File: config.mk
export PLATFORM = ihp-sg13g2
export DESIGN_NAME = pgm_ctr_fetch
export DESIGN_NICKNAME = d
export VERILOG_FILES = /design/src/rtl/pgm_ctr_fetch.sv
export SDC_FILE = /design/constraint.sdc
export NUM_CORES = 1
export LEC_CHECK = 0
export ABC_CLOCK_PERIOD_IN_PS = 1450
export BUFFER_PORTS_ARGS = -buffer_cell sg13g2_buf_2
export CAP_MARGIN = 10
export CORE_MARGIN = 22
export CORE_UTILIZATION = 49
export CTS_CLUSTER_DIAMETER = 100
export DETAILED_ROUTE_END_ITERATION = 7
export HOLD_SLACK_MARGIN = 0.15
export PLACE_DENSITY_LB_ADDON = 0.08
export SYNTH_ARGS = -nofsm -noshare
export SYNTH_HDL_FRONTEND = slang
export SYNTH_SLANG_ARGS = --single-unit
File: constraint.sdc
create_clock -name clk -period 1.45 [get_ports clk]
set_input_delay 0.2175 -clock clk [delete_from_list [all_inputs] [get_ports clk]]
set_output_delay 0.2175 -clock clk [all_outputs]
set_load 0.05 [all_outputs]
File: src/rtl/pgm_ctr_fetch.sv
// pgm_ctr_fetch: program-counter stage feeding the instruction-memory address.
// Runs one program per start/done handshake. Each cycle the PC holds, increments,
// or loads an absolute target from the branch LUT. It also counts completed
// instructions (saturating) and keeps a sticky flag when the PC wraps.
module pgm_ctr_fetch #(
    parameter int unsigned PC_W  = 10,
    parameter int unsigned CNT_W = 16
) (
    input  logic             clk,
    input  logic             init,
    input  logic             start,
    input  logic [PC_W-1:0]  start_addr,
    input  logic             branch_taken,
    input  logic [PC_W-1:0]  branch_target,
    input  logic             stall,
    input  logic             halt,
    output logic [PC_W-1:0]  pc,
    output logic             running,
    output logic             done,
    output logic [CNT_W-1:0] instr_cnt,
    output logic             wrap_err
);

    typedef enum logic [1:0] {
        S_IDLE = 2'd0,
        S_RUN  = 2'd1,
        S_DONE = 2'd2
    } state_t;

    state_t           r_state;
    logic [PC_W-1:0]  r_pc;
    logic [CNT_W-1:0] r_cnt;
    logic             r_running;
    logic             r_done;
    logic             r_wrap;

    logic [CNT_W-1:0] w_cnt_next;
    logic [PC_W-1:0]  w_pc_inc;
    logic             w_pc_at_max;

    // Saturating instruction-count increment and sequential PC increment.
    always_comb begin
        w_cnt_next  = (r_cnt == '1) ? r_cnt : r_cnt + CNT_W'(1);
        w_pc_inc    = r_pc + PC_W'(1);
        w_pc_at_max = (r_pc == '1);
    end

    // Sequencer: state, PC, counter and all flags registered together.
    always_ff @(posedge clk) begin
        if (init) begin
            r_state   <= S_IDLE;
            r_pc      <= '0;
            r_cnt     <= '0;
            r_running <= 1'b0;
            r_done    <= 1'b0;
            r_wrap    <= 1'b0;
        end else begin
            case (r_state)
                S_IDLE, S_DONE: begin
                    if (start) begin
                        r_state   <= S_RUN;
                        r_pc      <= start_addr;
                        r_cnt     <= '0;
                        r_wrap    <= 1'b0;
                        r_running <= 1'b1;
                        r_done    <= 1'b0;
                    end
                end
                S_RUN: begin
                    if (stall) begin
                        r_pc  <= r_pc;
                    end else if (halt) begin
                        r_cnt     <= w_cnt_next;
                        r_state   <= S_DONE;
                        r_running <= 1'b0;
                        r_done    <= 1'b1;
                    end else if (branch_taken) begin
                        r_pc  <= branch_target;
                        r_cnt <= w_cnt_next;
                    end else begin
                        r_pc  <= w_pc_inc;
                        r_cnt <= w_cnt_next;
                        if (w_pc_at_max) begin
                            r_wrap <= 1'b1;
                        end
                    end
                end
                default: begin
                    r_state   <= S_IDLE;
                    r_running <= 1'b0;
                    r_done    <= 1'b0;
                end
            endcase
        end
    end

    assign pc        = r_pc;
    assign running   = r_running;
    assign done      = r_done;
    assign instr_cnt = r_cnt;
    assign wrap_err  = r_wrap;

endmodule
==> impl_results.md, run 1 <==
* I/O pin total at 55
* H-tree depth at 3
* Final hold vios at 0
* CP endpoint kind: register
* Flops & latches, synth at 29
* Clock Skew at 0.00671 ns
* Initial antenna violation count at 0
* Final Cycle Share at 0.894
* Initial drt markers at 91
* Yosys top cell area share at 0.417
* Fin nets at 361
* Max-fanout violation count at 0
* Area after DPL at 0.00415 mm2
* Synth top cells by count: 29 x dfrbpq_1, 26 x a21oi_1, 21 x nand2_1, 18 x nor2_1, 16 x o21ai_1
* Die X at 127 um
* Clock net sink count at 29
* Status: finished, final reports clean
* Worst Setup Path Type: register to register
* Sequential power share at 0.613
* Setup TNS at 0 ns
* Hpwl dp at 5990 um
* FF-to-FF Start: instr_cnt[3]$_SDFFE_PP0P_
* Starting density of the core at 0.517
* Vias in the first global route at 1893
* RSZ-0062 raised after global routing: false
* Final worst slack at 0.153 ns
* Hold-fix buffers at CTS at 0
* Reg-to-Reg End: instr_cnt[14]$_SDFFE_PP0P_
* Internal at 0.00147 W
* Drt pass-1 iters at 4
* Most common cell in the netlist: dfrbpq_1
* Min-delay src: start_addr[5]
* DRC errors left at 0
* Die ar. at 0.0162 mm2
* Vias per cell at 5.60
* Hold Crit Endpoint: pc[5]$_SDFFE_PP0P_
* Clock Path Buffers at 2
* Area of the multi-input gates at 0.00182 mm2
* VDD IR max at 3.97 mV
* Final instance area at 0.00433 mm2
* Global-route wire length before repair at 11700 um
* CTS clk-pin slew, worst paths at 0.04 ns
* Crit-path max FO at 5
* Worst-Margin Slew at 0.266 ns
* Top cell type by total area after synthesis: dfrbpq_1
* Cts bufs inserted at 9
* DR vias at 1903
* Total grt overflow at 0
* Number of diodes at 0
* Setup Fix Bufs, Post-CTS at 0
* Leak at 157 nW
* DIE HEIGHT at 127 um
* Cells after Synth at 236
* Post-synthesis sequential area ratio at 0.417
* Tap Cells at 0
* Share of cells above drive strength 1 at 0.212
* Synthesized cell area at 0.00341 mm2
* Clock Power Share at 0.253
* Yosys cell types at 29
* Min Clock Period, post-route at 1.30 ns
* Relative slew slack at 0.894
* Req. time, crit path at 1.55 ns
* P&R area growth vs syn at 27.1%
* Crit start category: register
* Reg2reg path depth at 5
* Post-synth top flop: dfrbpq_1
* Hold Path Cell Cnt at 3
* Setup slack at placement at 0.174 ns
* Utilization after layout at 0.657
* Root buf cell: buf_4
* Max-Cap Viols at 0
* Gate power share at 0.134
* Post-CTS resize count at 0
* Switch share at 0.209
* PortBufs at 54
* Later-pin clock latency in the skew report at 0.23 ns
* CORE AREA at 0.00659 mm2
* Rows at 21
* Setup slack, reg-to-reg at 0.15 ns
* Post-DRT Antenna Nets at 0
* Register Area at 0.00143 mm2
* Switching pwr at 0.000389 W
* Routed length per instance at 21.8 um
* CTS tree: done
* Total wire length at 7410 um
* Max-slew violations at 0
* Layout fillers at 360
* Gr usage total at 0.0651
* Final Wtd Congestion at 0.522
* Hold Crit Class: primary input to register
* Max Freq at 771 MHz
* Syn Area/Cell at 14.4 um2
* PwrDens at 430 mW/mm2
* Critical path arrival at 1.40 ns
* Final setup fails at 0
* Top post-synthesis cells by area: dfrbpq_1 42%, a21oi_1 6.9%, nand2_1 4.5%
* YS warnings at 1
* Largest net degree at the start of global routing at 9
## power groups by stage
| stage | sequential [W] | clock [W] | combinational, W |
|---|---|---|---|
| floorplan | 0.00119 | 0 | 0.000124 |
| global placement | 0.00115 | 0 | 0.000247 |
| detailed placement | 0.00115 | 0 | 0.000249 |
| CTS | 0.00114 | 0.000481 | 0.000250 |
| global route | 0.00114 | 0.000520 | 0.000276 |
| finish | 0.00114 | 0.000472 | 0.000249 |
## critical path: stages (launching register included)
cell	delay [ns]
dfrbpq_2	0.21
nand4_1	0.18
nor4_2	0.29
and4_2	0.28
and4_1	0.17
nor3_1	0.04
## state kept, by name, summed over array words and instances, names as in the netlist
name,flops
wrap_err,1
pc,10
instr_cnt,16
r_state,2
## layout make-up
type                            instances  share of cell area
Clock buffer                           13              0.0369
Tie cell                               29              0.0486
Multi-Input combinational cell        182               0.421
Timing Repair Buffer                   73               0.146
Inverter                               11              0.0138
Sequential cell                        29               0.330
Clock inverter                          3             0.00377
## worst max path at each step
| stage | startpoint | endpoint |
|---|---|---|
| global route | r_state[0]$_SDFFE_PP0P_ | instr_cnt[3]$_SDFFE_PP0P_ |
| floorplan | instr_cnt[0]$_SDFFE_PP0P_ | instr_cnt[14]$_SDFFE_PP0P_ |
| CTS | r_state[0]$_SDFFE_PP0P_ | instr_cnt[3]$_SDFFE_PP0P_ |
| detailed placement | instr_cnt[2]$_SDFFE_PP0P_ | instr_cnt[14]$_SDFFE_PP0P_ |
| global placement | start | instr_cnt[14]$_SDFFE_PP0P_ |
| finish | instr_cnt[3]$_SDFFE_PP0P_ | instr_cnt[14]$_SDFFE_PP0P_ |
## cell families after synthesis
family,Yosys count,share of synthesized area
other cells,1,0.00213
simple gates,112,0.307
flops,29,0.417
mux,2,0.0107
xor+xnor,6,0.0256
compound gates,62,0.192
buf+inv,24,0.0453
## placed cells by master, fill, tap and decap left out, types with 3 or more instances in the layout
| master | instances |
|---|---|
| a21o_1 | 8 |
| a21oi_1 | 26 |
| a221oi_1 | 10 |
| and3_1 | 6 |
| and4_1 | 3 |
| buf_1 | 21 |
| buf_2 | 56 |
| buf_4 | 9 |
| dfrbpq_1 | 25 |
| dfrbpq_2 | 4 |
| inv_1 | 14 |
| nand2_1 | 21 |
| nand2b_1 | 10 |
| nand3_1 | 7 |
| nand4_1 | 6 |
| nor2_1 | 18 |
| nor2b_1 | 5 |
| nor3_1 | 14 |
| nor4_1 | 6 |
| o21ai_1 | 16 |
| or2_1 | 6 |
| or3_1 | 4 |
| tiehi | 29 |
| xnor2_1 | 4 |
## per-layer routing
layer   routed length, um  GRT usage  up-vias  part of all wire
Metal1                  -          -     1044                 -
Metal2               4160      0.174      832              0.56
Metal4                 89          0        2             0.012
Metal5                  6          0        -           0.00081
Metal3               3140     0.0963       25              0.42
## stage by stage
stage / hold slack (ns) / total power [W] / std cells
floorplan: 0.367 / 0.00132 / 264
global placement: 0.298 / 0.00140 / 324
detailed placement: 0.294 / 0.00140 / 324
CTS: 0.215 / 0.00187 / 340
global route: 0.219 / 0.00194 / 340
finish: 0.223 / 0.00186 / 340
No activity file was read; power rests on OpenSTA's default activity.
==> run 2: changes to the inputs <==
--- a/config.mk
+++ b/config.mk
@@ -5,15 +5,16 @@
 export SDC_FILE = /design/constraint.sdc
 export NUM_CORES = 1
 export LEC_CHECK = 0
-export ABC_CLOCK_PERIOD_IN_PS = 1450
+export ABC_CLOCK_PERIOD_IN_PS = 1600
 export BUFFER_PORTS_ARGS = -buffer_cell sg13g2_buf_2
 export CAP_MARGIN = 10
 export CORE_MARGIN = 22
-export CORE_UTILIZATION = 49
+export CORE_UTILIZATION = 58
 export CTS_CLUSTER_DIAMETER = 100
 export DETAILED_ROUTE_END_ITERATION = 7
 export HOLD_SLACK_MARGIN = 0.15
 export PLACE_DENSITY_LB_ADDON = 0.08
+export SETUP_SLACK_MARGIN = 0.2
 export SYNTH_ARGS = -nofsm -noshare
 export SYNTH_HDL_FRONTEND = slang
 export SYNTH_SLANG_ARGS = --single-unit
==> constraint.sdc (replaced) <==
create_clock -name clk -period 1.6 [get_ports clk]
set_input_delay 0.24 -clock clk [delete_from_list [all_inputs] [get_ports clk]]
set_output_delay 0.24 -clock clk [all_outputs]
set_load 0.05 [all_outputs]
==> run 2 against run 1 <==
  * First-iteration DRC count grew 46%
  * Clock-buffer cell count down 1
  * Critical path depth is 2 higher
  * Combinational power is 8.8% lower
  * Utilization is 9.6 points higher
  * Clock power decreased by 12%
  * Largest power group unchanged
  * Cell count grew 0.29%
  * Hold slack gained 0.019 ns
  * Clock skew barely moved
==> impl_results.md, run 2 (same netlist as run 1, synthesis figures left out) <==
* Status: finished, final reports clean
* Worst-Margin Slew at 0.348 ns (+0.0814 ns)
* Most frequent cells in the layout: 57 x buf_2, 29 x tiehi, 26 x a21oi_1
* Vias per cell at 5.80 (+3.6%)
* Cts bufs inserted at 9 (unchanged)
* Later-pin clock latency in the skew report at 0.22 ns (about the same)
* Total wire length at 7510 um (+1.5%)
* Largest net degree at the start of global routing at 9 (unchanged)
* Leak at 107 nW (-32%)
* DR vias at 1977 (+3.9%)
* Starting density of the core at 0.590 (+0.0736)
* Max-Cap Viols at 0 (unchanged)
* Layout fillers at 283 (-21%)
* Initial antenna violation count at 0 (unchanged)
* Critical path arrival at 1.40 ns (about the same)
* WL Metal2 at 4070 um (-2.3%)
* Metal4 wire length at 336 um (+280%)
* PortBufs at 54 (unchanged)
* Setup slack at placement at 0.235 ns (+0.0615 ns)
* CORE AREA at 0.00577 mm2 (-12%)
* Clock Path Buffers at 2 (unchanged)
* Routed length per instance at 22.0 um (+1.2%)
* RSZ-0062 raised after global routing: true
* Hold-fix buffers at CTS at 0 (unchanged)
* Hold Crit Class: primary input to register
* Fin nets at 363 (+0.55%)
* CTS clk-pin slew, worst paths at 0.04 ns (about the same)
* Gr usage total at 0.0742 (+0.00917)
* H-tree depth at 3 (unchanged)
* DIE HEIGHT at 121 um (-5.3%)
* Clock net sink count at 29 (unchanged)
* Post-DRT Antenna Nets at 0 (unchanged)
* Hpwl dp at 5910 um (-1.5%)
* Root buf cell: buf_4
* Setup TNS at 0 ns (unchanged)
* VDD IR max at 2.44 mV (-38%)
* PwrDens at 386 mW/mm2 (-10%)
* Relative slew slack at 0.861 (-0.0325)
* Vias in the first global route at 1973 (+4.2%)
* CTS tree: done
* Drt pass-1 iters at 4 (unchanged)
* Max reg flops at 16 (unchanged)
* Crit-path max FO at 7 (+2)
* Total grt overflow at 0 (unchanged)
* Routed wl Metal3 at 3100 um (-1.3%)
* Final setup fails at 0 (unchanged)
* Rows at 20 (-4.8%)
* P&R area growth vs syn at 27.5%
* Number of diodes at 0 (unchanged)
* Crit start category: register
* I/O pin total at 55 (unchanged)
* DRC errors left at 0 (unchanged)
* Final Cycle Share at 0.822 (-0.0722)
* Max Freq at 760 MHz (-1.4%)
* Max-slew violations at 0 (unchanged)
* Max-fanout violation count at 0 (unchanged)
* Final Wtd Congestion at 0.493 (-5.6%)
* Die ar. at 0.0146 mm2 (-10%)
* Die X at 121 um (-5.3%)
* Req. time, crit path at 1.69 ns (+0.14 ns)
* Global-route wire length before repair at 11800 um (+1.2%)
* Final hold vios at 0 (unchanged)
* Min Clock Period, post-route at 1.32 ns (+0.0187 ns)
* CP endpoint kind: register
* Clock Skew at 0.00673 ns (+0.0000183 ns)
* Worst Setup Path Type: register to register
* Share of cells above drive strength 1 at 0.217 (+0.00524)
* Most common cell after layout, fill and taps aside: buf_2
* Final worst slack at 0.284 ns (+0.131 ns)
* Initial drt markers at 133 (+46%)
* Tap Cells at 0 (unchanged)
-- run 2: cell count changes in the layout (fill, tap and decap cells not counted) --
| cell | before | now |
|---|---|---|
| nor2_1 | 18 | 17 |
| nor2_2 | 0 | 1 |
| buf_2 | 56 | 57 |
-- run 2: layer usage --
metal / share of wire / vias to the layer above / global-route usage
Metal3: 0.41 / 64 / 0.105
Metal2: 0.54 / 866 / 0.205
Metal4: 0.045 / 2 / 0
Metal5: 0.00040 / - / 0
Metal1: - / 1045 / -
-- run 2: through the flow --
stage	hold slack, ns	utilization	cell area (um2)	cells	power [W]
CTS	0.231	0.746	4300	337	0.00168
detailed placement	0.291	0.717	4140	322	0.00127
global route	0.229	0.753	4340	341	0.00174
finish	0.242	0.753	4340	341	0.00168
floorplan	0.390	-	3620	264	0.00119
global placement	0.280	0.717	4140	322	0.00127
-- run 2: path summary, 6_finish.rpt --
check,startpoint,endpoint,slack [ns],depth (start not counted)
worst max-delay path,instr_cnt[1]$_SDFFE_PP0P_,instr_cnt[14]$_SDFFE_PP0P_,0.28,7
worst min-delay path,start,r_state[1]$_SDFFE_PP0P_,0.24,4
worst max register to register,instr_cnt[1]$_SDFFE_PP0P_,instr_cnt[14]$_SDFFE_PP0P_,0.28,7
worst min register to register,wrap_err$_SDFFE_PP0P_,wrap_err$_SDFFE_PP0P_,0.30,2
-- run 2: cell type report --
type	count	area (um2)	share of cell area
clock inverter	3	16.3	0.00376
clock buffer	12	152	0.0351
tie	29	210	0.0485
sequential	29	1430	0.329
timing repair buffer	75	648	0.149
multi-input combinational	182	1830	0.421
inverter	11	59.9	0.0138
-- run 2: where the power goes --
part	switching, W	internal, W
logic	0.000145	0.0000827
registers	0.0000213	0.00101
clock network	0.000184	0.000232
total	0.000350	0.00133
-- run 2: critical path, cell delays in order (launching register included) --
cell,delay [ns]
dfrbpq_2,0.22
nand4_1,0.12
buf_2,0.11
nor4_2,0.17
buf_2,0.15
and4_2,0.23
a21oi_1,0.08
nor3_1,0.11
-- run 2: timing repair --
action | CTS | global route
endpoints found under the setup margin | 0 | 20
gates resized for setup | 0 | 2
setup buffers | 0 | 4
endpoints found under the hold margin | 0 | 0
==> run 3: changes to the inputs <==
--- a/config.mk
+++ b/config.mk
@@ -5,11 +5,11 @@
 export SDC_FILE = /design/constraint.sdc
 export NUM_CORES = 1
 export LEC_CHECK = 0
-export ABC_CLOCK_PERIOD_IN_PS = 1600
+export ABC_CLOCK_PERIOD_IN_PS = 1400
 export BUFFER_PORTS_ARGS = -buffer_cell sg13g2_buf_2
 export CAP_MARGIN = 10
 export CORE_MARGIN = 22
-export CORE_UTILIZATION = 58
+export CORE_UTILIZATION = 54
 export CTS_CLUSTER_DIAMETER = 100
 export DETAILED_ROUTE_END_ITERATION = 7
 export HOLD_SLACK_MARGIN = 0.15
==> constraint.sdc (replaced) <==
create_clock -name clk -period 1.4 [get_ports clk]
set_input_delay 0.21 -clock clk [delete_from_list [all_inputs] [get_ports clk]]
set_output_delay 0.21 -clock clk [all_outputs]
set_load 0.05 [all_outputs]
==> run 3 against run 2 <==
  * Combinational power up 22%
  * Critical path depth down 1
  * Die area up 4.7%
  * Sequential share of layout area down 1.1 points
  * Hold slack worse by 0.030 ns
  * Routed wire length up 6.9%
  * Worst setup slack worse by 0.17 ns
  * Clock-buffer cell count unchanged
  * Sequential cell count unchanged
  * Via count up 2.2%
  * Sequential power up 15%
  * First-iteration DRC count down 17%
==> impl_results.md, run 3 (same netlist as run 1, synthesis figures left out) <==
* Hpwl dp at 5910 um (about the same)
* Worst Setup Path Type: register to register
* CP peak stage delay at 0.25 ns (+0.02 ns)
* Relative slew slack at 0.918 (+0.0563)
* Largest net degree at the start of global routing at 9 (unchanged)
* Final setup fails at 0 (unchanged)
* Final instance area at 0.00451 mm2 (+3.9%)
* Share of cells above drive strength 1 at 0.254 (+0.0365)
* Hold-fix buffers at CTS at 0 (unchanged)
* Max-fanout violation count at 0 (unchanged)
* CP cell instances: nand4_1 -> nor4_2 -> buf_2 -> nand3_1 -> o21ai_1 -> a22oi_1
* Status: finished, final reports clean
* Die ar. at 0.0152 mm2 (+4.7%)
* Area of the multi-input gates at 0.00187 mm2 (+2.4%)
* Clock net sink count at 29 (unchanged)
* Final Total Pwr at 0.00194 W (+16%)
* Post-DRT Antenna Nets at 0 (unchanged)
* Total grt overflow at 0 (unchanged)
* Vias per cell at 5.69 (-1.8%)
* CTS tree: done
* DIE HEIGHT at 123 um (+2.3%)
* Area after DPL at 0.00415 mm2 (+0.48%)
* Setup crit start: instr_cnt[3]$_SDFFE_PP0P_
* Most frequent cells in the layout: 60 x buf_2, 30 x buf_1, 29 x tiehi
* Later-pin clock latency in the skew report at 0.22 ns (about the same)
* DR vias at 2021 (+2.2%)
* Clock Skew at 0.00558 ns (-0.00115 ns)
* Initial drt markers at 111 (-17%)
* VDD IR max at 2.65 mV (+8.5%)
* Max reg flops at 16 (unchanged)
* CP endpoint kind: register
* Max-Cap Viols at 0 (unchanged)
* PortBufs at 54 (unchanged)
* Reg-to-Reg End: instr_cnt[12]$_SDFFE_PP0P_
* Drt pass-1 iters at 4 (unchanged)
* Gr usage total at 0.0712 (-0.00305)
* Vias in the first global route at 2009 (+1.8%)
* Fin nets at 377 (+3.9%)
* CTS clk-pin slew, worst paths at 0.04 ns (about the same)
* Critical path's slowest cell: nor4_2
* Min-delay src: start_addr[5]
* PwrDens at 431 mW/mm2 (+12%)
* Routed length per instance at 22.6 um (+2.7%)
* RSZ-0062 raised after global routing: true
* Critical path arrival at 1.38 ns (-0.02 ns)
* Worst-Margin Slew at 0.206 ns (-0.141 ns)
* Register Area at 0.00143 mm2 (+0.25%)
* CORE AREA at 0.00599 mm2 (+3.8%)
* FF-to-FF Start: instr_cnt[3]$_SDFFE_PP0P_
* Number of diodes at 0 (unchanged)
* Total wire length at 8030 um (+6.9%)
* Starting density of the core at 0.569 (-0.0215)
* WHS at 0.212 ns (-0.0297 ns)
* Clock Path Buffers at 2 (unchanged)
* Crit start category: register
* DRC errors left at 0 (unchanged)
* Rows at 20 (unchanged)
* Tap Cells at 0 (unchanged)
* Hold Crit Endpoint: pc[5]$_SDFFE_PP0P_
* Hold Crit Class: primary input to register
* Die X at 123 um (+2.3%)
* Max Freq at 780 MHz (+2.6%)
* Min Clock Period, post-route at 1.28 ns (-0.0335 ns)
* Most common cell after layout, fill and taps aside: buf_2
* Root buf cell: buf_4
* Req. time, crit path at 1.49 ns (-0.20 ns)
* Final hold vios at 0 (unchanged)
* H-tree depth at 3 (unchanged)
* Hold Path Cell Cnt at 3 (-1)
* Final Cycle Share at 0.916 (+0.0935)
* Global-route wire length before repair at 12300 um (+3.7%)
* Reg2reg path depth at 6 (-1)
* P&R area growth vs syn at 32.4%
* Layout fillers at 306 (+8.1%)
* Crit-path max FO at 6 (-1)
* Cts bufs inserted at 9 (unchanged)
* Final Wtd Congestion at 0.524 (+6.3%)
* Max-slew violations at 0 (unchanged)
* Leak at 110 nW (+3.0%)
* I/O pin total at 55 (unchanged)
* Setup slack, reg-to-reg at 0.12 ns (-0.17 ns)
* Initial antenna violation count at 0 (unchanged)
-- run 3: worst max-delay path: cells and delay by family, from the launching register on --
kind | cells | cell delay [ns]
AO/OA/AOI/OAI | 2 | 0.22
buffers and inverters | 1 | 0.16
AND/OR/NAND/NOR | 3 | 0.57
flip-flops | 1 | 0.21
-- run 3: per-layer routing --
layer	vias up	track usage	wire [um]
Metal1	1071	-	-
Metal2	885	0.193	4450
Metal3	65	0.103	3260
Metal4	0	0	322
Metal5	-	0	0
-- run 3: cell type report --
class                   instances  area share
clock buffers                  12      0.0338
clock inverters                 3     0.00362
inverters                      11      0.0133
multi-input cells             182       0.415
flip-flops and latches         29       0.317
tie cells                      29      0.0467
repair buffers                 89       0.171
-- run 3: per-stage QoR --
stage                      util  worst slack [ns]  std cells  TNS [ns]
after floorplan               -           -0.0157        264   -0.0157
after global placement    0.694             0.184        323         0
after detailed placement  0.694             0.150        323         0
after CTS                 0.729             0.208        343         0
after global routing      0.753          -0.00406        355  -0.00406
final                     0.753             0.118        355         0
-- run 3: worst max path at each step --
stage | slack, ns | end | cells after the start
floorplan | -0.02 | instr_cnt[14]$_SDFFE_PP0P_ | 5
global placement | 0.18 | instr_cnt[10]$_SDFFE_PP0P_ | 6
detailed placement | 0.15 | instr_cnt[12]$_SDFFE_PP0P_ | 6
CTS | 0.21 | instr_cnt[14]$_SDFFE_PP0P_ | 5
global route | -0.004 | instr_cnt[12]$_SDFFE_PP0P_ | 6
finish | 0.12 | instr_cnt[12]$_SDFFE_PP0P_ | 6
-- run 3: power by group --
part / switching [W] / internal [W]
clock network: 0.000219 / 0.000265
logic: 0.000172 / 0.000105
registers: 0.0000246 / 0.00116
-- run 3: timing repair --
item | 4_1_cts | 5_1_grt
setup buffers | 5 | 12
resized for setup | 2 | 13
setup endpoints to repair | 13 | 26
pin swaps | 4 | 9
